--- config.mk ---
export PLATFORM = ihp-sg13g2
export DESIGN_NAME = fir_requant_decim
export DESIGN_NICKNAME = d
export VERILOG_FILES = /design/src/rtl/fir_pkg.sv /design/src/rtl/fir_sync_fifo.sv /design/src/rtl/fir_requant_decim.sv
export SDC_FILE = /design/constraint.sdc
export NUM_CORES = 1
export LEC_CHECK = 0
export BUFFER_PORTS_ARGS = -buffer_cell sg13g2_buf_4
export CAP_MARGIN = 20
export CORE_ASPECT_RATIO = 1.5
export CORE_MARGIN = 22
export CORE_UTILIZATION = 55
export DETAILED_ROUTE_END_ITERATION = 6
export GPL_TIMING_DRIVEN = 0
export HOLD_SLACK_MARGIN = 0.06
export PLACE_DENSITY = 0.75
export REMOVE_ABC_BUFFERS = 1
export SLEW_MARGIN = 30
export SYNTH_ARGS = -nofsm -noshare
export SYNTH_HDL_FRONTEND = slang
export SYNTH_SLANG_ARGS = --single-unit
--- constraint.sdc ---
create_clock -name clk -period 2 [get_ports clk]
set_input_delay 0.1 -clock clk [delete_from_list [all_inputs] [get_ports clk]]
set_output_delay 0.1 -clock clk [all_outputs]
set_load 0.1 [all_outputs]
--- src/rtl/fir_pkg.sv ---
`default_nettype none
// ============================================================================
// Module      : fir_pkg
// Description : Shared FIR constants and the requantize helper function.
// Revision    : 1.0 - initial release
// ============================================================================
package fir_pkg;

    localparam int FIR_DATA_W = 16;
    localparam int FIR_TAPS   = 101;
    localparam int FIR_ACC_W  = 2*FIR_DATA_W + $clog2(FIR_TAPS);
    localparam int COEF_FRAC  = 15;

    // Round half toward +inf, arithmetic shift, clamp to FIR_DATA_W signed.
    function automatic logic signed [FIR_DATA_W-1:0] sat_round(
        input logic signed [FIR_ACC_W-1:0] value,
        input int unsigned                 shift
    );
        longint v;
        longint hi;
        longint lo;
        hi = (longint'(1) <<< (FIR_DATA_W-1)) - 1;
        lo = -(longint'(1) <<< (FIR_DATA_W-1));
        v  = longint'(value);
        if (shift > 0)
            v = v + (longint'(1) <<< (shift-1));
        v = v >>> shift;
        if (v > hi)
            v = hi;
        else if (v < lo)
            v = lo;
        return FIR_DATA_W'(v);
    endfunction

endpackage
`default_nettype wire

--- src/rtl/fir_sync_fifo.sv ---
`default_nettype none
// ============================================================================
// Module      : fir_sync_fifo
// Description : First-word-fall-through synchronous FIFO with level output.
// Revision    : 1.0 - initial release
// ============================================================================
module fir_sync_fifo #(
    parameter int WIDTH = 16,
    parameter int DEPTH = 8
) (
    input  logic                     clk,
    input  logic                     rst_n,
    input  logic                     wr_en_i,
    input  logic [WIDTH-1:0]         wr_data_i,
    input  logic                     rd_ready_i,
    output logic [WIDTH-1:0]         rd_data_o,
    output logic [$clog2(DEPTH):0]   level_o,
    output logic                     full_o,
    output logic                     empty_o
);

    localparam int AW = $clog2(DEPTH);

    logic [AW:0]      wr_ptr_q;
    logic [AW:0]      wr_ptr_d;
    logic [AW:0]      rd_ptr_q;
    logic [AW:0]      rd_ptr_d;
    logic [WIDTH-1:0] mem_q [DEPTH];
    logic             w_pop;
    logic             w_push;

    assign empty_o = (wr_ptr_q == rd_ptr_q);
    assign full_o  = (wr_ptr_q[AW] != rd_ptr_q[AW]) &&
                     (wr_ptr_q[AW-1:0] == rd_ptr_q[AW-1:0]);

    assign w_pop  = rd_ready_i && !empty_o;
    // A simultaneous pop frees the slot the write lands in.
    assign w_push = wr_en_i && (!full_o || w_pop);

    always_comb begin
        wr_ptr_d = wr_ptr_q;
        rd_ptr_d = rd_ptr_q;
        if (w_push)
            wr_ptr_d = wr_ptr_q + (AW+1)'(1);
        if (w_pop)
            rd_ptr_d = rd_ptr_q + (AW+1)'(1);
    end

    always_ff @(posedge clk or negedge rst_n) begin
        if (!rst_n) begin
            wr_ptr_q <= '0;
            rd_ptr_q <= '0;
        end else begin
            wr_ptr_q <= wr_ptr_d;
            rd_ptr_q <= rd_ptr_d;
        end
    end

    always_ff @(posedge clk) begin
        if (w_push)
            mem_q[wr_ptr_q[AW-1:0]] <= wr_data_i;
    end

    assign rd_data_o = empty_o ? '0 : mem_q[rd_ptr_q[AW-1:0]];
    assign level_o   = wr_ptr_q - rd_ptr_q;

endmodule
`default_nettype wire

--- src/rtl/fir_requant_decim.sv ---
`default_nettype none
// ============================================================================
// Module      : fir_requant_decim
// Description : Requantizes the FIR accumulator to OUT_W, decimates and
//               buffers the result on a valid/ready stream.
//               Optional macro FIR_REQUANT_SATCNT_EN adds a saturation counter.
// Revision    : 1.0 - initial release
// ============================================================================
module fir_requant_decim
    import fir_pkg::*;
#(
    parameter int IN_W       = FIR_ACC_W,
    parameter int OUT_W      = FIR_DATA_W,
    parameter int SHIFT      = COEF_FRAC,
    parameter int DECIM      = 1,
    parameter int FIFO_DEPTH = 8
) (
    input  logic                          clk,
    input  logic                          rst_n,
    input  logic                          in_valid,
    input  logic [IN_W-1:0]               in_data,
    output logic                          out_valid,
    input  logic                          out_ready,
    output logic [OUT_W-1:0]              out_data,
    output logic [$clog2(FIFO_DEPTH):0]   fifo_level,
    input  logic                          ovf_clr,
    output logic                          overflow
`ifdef FIR_REQUANT_SATCNT_EN
   ,output logic [15:0]                   sat_count
`endif
);

    localparam int EXT_W  = IN_W + 1;
    localparam int DCNT_W = (DECIM > 1) ? $clog2(DECIM) : 1;

    localparam logic signed [EXT_W-1:0] C_MAX =
        {{(EXT_W-OUT_W+1){1'b0}}, {(OUT_W-1){1'b1}}};
    localparam logic signed [EXT_W-1:0] C_MIN =
        {{(EXT_W-OUT_W+1){1'b1}}, {(OUT_W-1){1'b0}}};
    localparam logic [DCNT_W-1:0] C_DEC_LAST = DCNT_W'(DECIM - 1);

    logic signed [EXT_W-1:0] w_ext;
    logic signed [EXT_W-1:0] w_round;
    logic signed [EXT_W-1:0] w_sum;
    logic signed [EXT_W-1:0] w_shifted;
    logic                    w_pos_sat;
    logic                    w_neg_sat;
    logic [OUT_W-1:0]        w_sample;
    logic                    w_keep;

    logic [DCNT_W-1:0]       dcnt_q;
    logic [DCNT_W-1:0]       dcnt_d;
    logic                    s1_valid_q;
    logic [OUT_W-1:0]        s1_data_q;
    logic                    ovf_q;
    logic                    ovf_d;

    logic                    w_full;
    logic                    w_empty;
    logic                    w_drop;

    // Extra sign bit keeps the rounding add from wrapping at the top of range.
    assign w_ext = {in_data[IN_W-1], in_data};

    generate
        if (SHIFT > 0) begin : g_round_en
            assign w_round = EXT_W'(1) <<< (SHIFT - 1);
        end else begin : g_round_dis
            assign w_round = '0;
        end
    endgenerate

    assign w_sum     = w_ext + w_round;
    assign w_shifted = w_sum >>> SHIFT;
    assign w_pos_sat = (w_shifted > C_MAX);
    assign w_neg_sat = (w_shifted < C_MIN);

    always_comb begin
        w_sample = w_shifted[OUT_W-1:0];
        if (w_pos_sat)
            w_sample = C_MAX[OUT_W-1:0];
        else if (w_neg_sat)
            w_sample = C_MIN[OUT_W-1:0];
    end

    assign w_keep = (dcnt_q == '0);

    always_comb begin
        dcnt_d = dcnt_q;
        if (in_valid)
            dcnt_d = (dcnt_q == C_DEC_LAST) ? '0 : dcnt_q + DCNT_W'(1);
    end

    always_ff @(posedge clk or negedge rst_n) begin
        if (!rst_n) begin
            dcnt_q     <= '0;
            s1_valid_q <= 1'b0;
            s1_data_q  <= '0;
        end else begin
            dcnt_q     <= dcnt_d;
            s1_valid_q <= in_valid && w_keep;
            if (in_valid)
                s1_data_q <= w_sample;
        end
    end

    fir_sync_fifo #(
        .WIDTH (OUT_W),
        .DEPTH (FIFO_DEPTH)
    ) u_fifo (
        .clk        (clk),
        .rst_n      (rst_n),
        .wr_en_i    (s1_valid_q),
        .wr_data_i  (s1_data_q),
        .rd_ready_i (out_ready),
        .rd_data_o  (out_data),
        .level_o    (fifo_level),
        .full_o     (w_full),
        .empty_o    (w_empty)
    );

    assign out_valid = !w_empty;
    assign w_drop    = s1_valid_q && w_full && !(out_valid && out_ready);

    // A drop in the same cycle as a clear leaves the flag set.
    always_comb begin
        ovf_d = ovf_q;
        if (w_drop)
            ovf_d = 1'b1;
        else if (ovf_clr)
            ovf_d = 1'b0;
    end

    always_ff @(posedge clk or negedge rst_n) begin
        if (!rst_n)
            ovf_q <= 1'b0;
        else
            ovf_q <= ovf_d;
    end

    assign overflow = ovf_q;

`ifdef FIR_REQUANT_SATCNT_EN
    logic [15:0] satcnt_q;
    logic [15:0] satcnt_d;

    always_comb begin
        satcnt_d = satcnt_q;
        if (ovf_clr)
            satcnt_d = '0;
        else if (in_valid && (w_pos_sat || w_neg_sat) && (satcnt_q != 16'hFFFF))
            satcnt_d = satcnt_q + 16'd1;
    end

    always_ff @(posedge clk or negedge rst_n) begin
        if (!rst_n)
            satcnt_q <= '0;
        else
            satcnt_q <= satcnt_d;
    end

    assign sat_count = satcnt_q;
`endif

endmodule
`default_nettype wire

==> impl_metrics.json <==
{
  "status": "finished, violations left",
  "violations": "fanout limit",
  "start_util_pct": 55.6,
  "nets": 891,
  "critPathMaxStageDelay_ns": 0.24,
  "synth.avg_cell_area_um2": 24.0,
  "clock-root-buffer": "buf_8",
  "clkPwrFrac_pct": 21.3,
  "power_density_nw_per_um2": 929,
  "synth_seq_area_share_pct": 54.3,
  "seq_power_share_pct": 40.5,
  "route.vias.total": 5335,
  "fanout_violations": 1,
  "numCtsBuffers": 49,
  "ant_nets": 0,
  "start_kind": "register",
  "seqCellArea_um2": 7550,
  "yosysWarnings": 1,
  "p_comb_share_pct": 38.2,
  "num_antenna_cells": 0,
  "synth.distinct_cells": 35,
  "cts_tree": "built",
  "synth_area_um2": 13900,
  "finalSetupTns_ns": 0,
  "critPathCaptureType": "register",
  "fmax_mhz": 530,
  "cts_max_level": 5,
  "placedCellCount": 766,
  "drt-pass1-iter-count": 5,
  "drc": 0,
  "die_h_um": 239,
  "crit_type": "register to register",
  "worstPathMaxFanout": 8,
  "hp-start": "in_data[24]",
  "finalCritPeriodShare_pct": 94.4,
  "finalNonFillerCells": 851,
  "track_usage_pct": 8.98,
  "max-cap-violations": 0,
  "r2r_end": "u_fifo.mem_q[4][1]",
  "clockBufferDepth": 3,
  "nFillCells": 1037,
  "drt-total-wl_um": 27400,
  "final_area_um2": 17300,
  "fin_skew_ns": 0.00557,
  "arrival_ns": 2.13,
  "drive_gt1_share_pct": 15.7,
  "antenna_found_initial": 0,
  "p_sw_share_pct": 31.7,
  "p_int_mw": 11.0,
  "yosys.area.top_type": "dfrbpq_1",
  "clk_pin_slew_ns": 0.03,
  "grt_pass1_wl_um": 41400,
  "place_congestion": 0.552,
  "rrSetupSlack_ns": 0.11,
  "grt_pass1_vias": 5531,
  "yosys_register_bits": 154,
  "required_ns": 2.25,
  "hold_viol_final": 0,
  "ir_drop_mv": 11.8,
  "placed_area_um2": 15200,
  "critical_path.startpoint": "u_fifo.rd_ptr_q[1]",
  "critical_path.reg2reg.startpoint": "u_fifo.rd_ptr_q[1]",
  "maxSlewViolCount": 0,
  "area_delta_synth_final_pct": 25.0,
  "min_to": "s1_data_q[13]",
  "num_rows": 51,
  "routed_via_density": 6.27,
  "clock-sinks": 154,
  "die_x_um": 174,
  "worst_slew_pin_slew_ns": 0.314,
  "portBuffers": 51,
  "hold_depth": 6,
  "rsz0062_at_grt": "no",
  "relSlewSlack_pct": 87.5,
  "grt_max_degree": 17,
  "n_tap_cell": 0,
  "crit_chain": "buf_4, buf_2, xnor2_1, and3_2, a21oi_2, nand3b_1, buf_2, buf_2, mux2_1",
  "synthTopCellsByArea": "dfrbpq_1, mux2_1, mux4_1, buf_4, xnor2_1",
  "finalSetupViolCount": 0,
  "multi_input_area_um2": 5400,
  "synth_top_area_share_pct": 54.3,
  "switchingPower_mw": 5.11,
  "hp-class": "input pin to register",
  "p_total_mw": 16.1,
  "cpMaxStageDelayCell": "dfrbpq_2",
  "grt-ovfl-total": 0,
  "num_io_pins": 66,
  "finalCriticalPeriod_ns": 1.89,
  "ys.flop_type": "dfrbpq_1",
  "p_leak_nw": 633,
  "wl_per_cell_um": 32.1,
  "drt-initial-drc-count": 300,
  "clk_latency_ns": 0.37,
  "synthesis.instances": 579,
  "core_um2": 25000,
  "critical_path.most_common_cell": "buf_2",
  "place_hpwl_um": 19600,
  "r2r_cells": 9,
  "dieArea_um2": 41400
}
-- cells by family after synthesis --
logic type                synth area share (%)
xor gates and xnor gates                  2.82
and+or+nand+nor                           7.17
AOI/OAI and AO/OA                         3.34
buffers and inverters                     6.76
muxes                                     25.5
DFF                                       54.3
other                                   0.0523
-- cells in the mapped netlist, types with 4 or more instances --
cell type and instances:
a21o_1 5, a21oi_1 17, a22oi_1 15, and4_1 5, buf_1 17, buf_2 4
buf_4 26, buf_8 8, dfrbpq_1 154, inv_1 28, mux2_1 128, mux4_1 32
nand2_1 28, nand2b_1 30, nand3_1 11, nand4_1 6, nor2_1 7, nor4_1 5
o21ai_1 6, xnor2_1 19, xor2_1 8
-- worst max-delay path, delay by kind of cell (launching register included) --
family / cells / cell delay (ns)
buf+inv: 4 / 0.77
simple gates: 2 / 0.36
flops: 1 / 0.24
mux: 1 / 0.17
xor+xnor: 1 / 0.13
compound gates: 1 / 0.10
-- metrics by stage --
step,setup WS (ns),util [%],hold slack (ns)
5_1_grt,0.00306,69.4,0.0748
3_5_place_dp,-0.909,61.0,0.201
4_1_cts,0.00377,68.9,0.0650
6_report,0.113,69.4,0.0887
3_3_place_gp,-2.12,59.1,0.200
2_1_floorplan,-0.833,-,0.132
-- per-layer routing --
metal | up-vias | wire (um) | track usage, %
Metal1 | 2630 | - | -
Metal5 | - | 0 | 0
Metal4 | 0 | 934 | 0.239
Metal2 | 2551 | 15100 | 23.8
Metal3 | 154 | 11300 | 13.1
-- how the worst max path moves through the flow --
stage,depth (start not counted),slack (ns),to
after global placement,5,-2.12,u_fifo.mem_q[7][14]
final,9,0.11,u_fifo.mem_q[4][1]
after CTS,7,0.004,out_data[4]
after global routing,9,0.003,u_fifo.mem_q[4][3]
after detailed placement,11,-0.91,u_fifo.mem_q[7][4]
after floorplan,5,-0.83,u_fifo.mem_q[7][0]
-- layout make-up --
type / count / share of cell area [%]
Clock buffer: 49 / 8.67
Clock inverter: 6 / 0.188
Inverter: 28 / 0.878
Multi-Input combinational cell: 339 / 31.1
Sequential cell: 154 / 43.5
Tie cell: 128 / 5.35
Timing Repair Buffer: 147 / 10.3
-- state kept, by name, indices dropped and copies added, names as in the netlist --
| signal | flops |
|---|---|
| u_fifo.mem_q | 128 |
| s1_data_q | 16 |
| u_fifo.wr_ptr_q | 4 |
| u_fifo.rd_ptr_q | 4 |
| overflow | 1 |
| s1_valid_q | 1 |
-- layout by cell type, fill, tap and decap left out, types with 2 or more instances in the layout --
cell type and n:
nand4_1 6, buf_2 12, mux4_1 32, nor4_1 5, a21oi_1 17, nor3_1 3, nor2_1 7, o21ai_1 6
a22oi_1 15, nand2_1 28, inv_1 34, buf_4 64, nand3b_1 3, buf_1 46, dlygate4sd3_1 24, mux2_1 128
xor2_1 8, a21o_1 5, nand3_1 11, xnor2_1 19, a21oi_2 2, nor2b_1 2, dfrbpq_2 2, buf_8 34
buf_16 16, and4_1 4, dfrbpq_1 152, nand2b_1 30, tiehi 128
-- timing repair --
| action | 4_1_cts | 5_1_grt |
|---|---|---|
| cloned | 0 | 0 |
| hold buffers | 23 | 1 |
| gates resized for setup | 28 | 14 |
| setup buffers | 2 | 6 |
| pin swaps | 3 | 4 |
| hold endpoints to repair | 23 | 1 |
| setup endpoints to repair | 151 | 122 |
-- power by group through the flow --
stage / Sequential [mW] / Clock (mW) / Combinational (mW)
floorplan: 6.58 / 0 / 4.43
finish: 6.52 / 3.44 / 6.15
detailed placement: 6.52 / 0 / 6.07
global route: 6.62 / 3.61 / 6.50
CTS: 6.53 / 3.45 / 6.14
global placement: 6.82 / 0 / 5.73
Power figures use the tool's default switching activity.
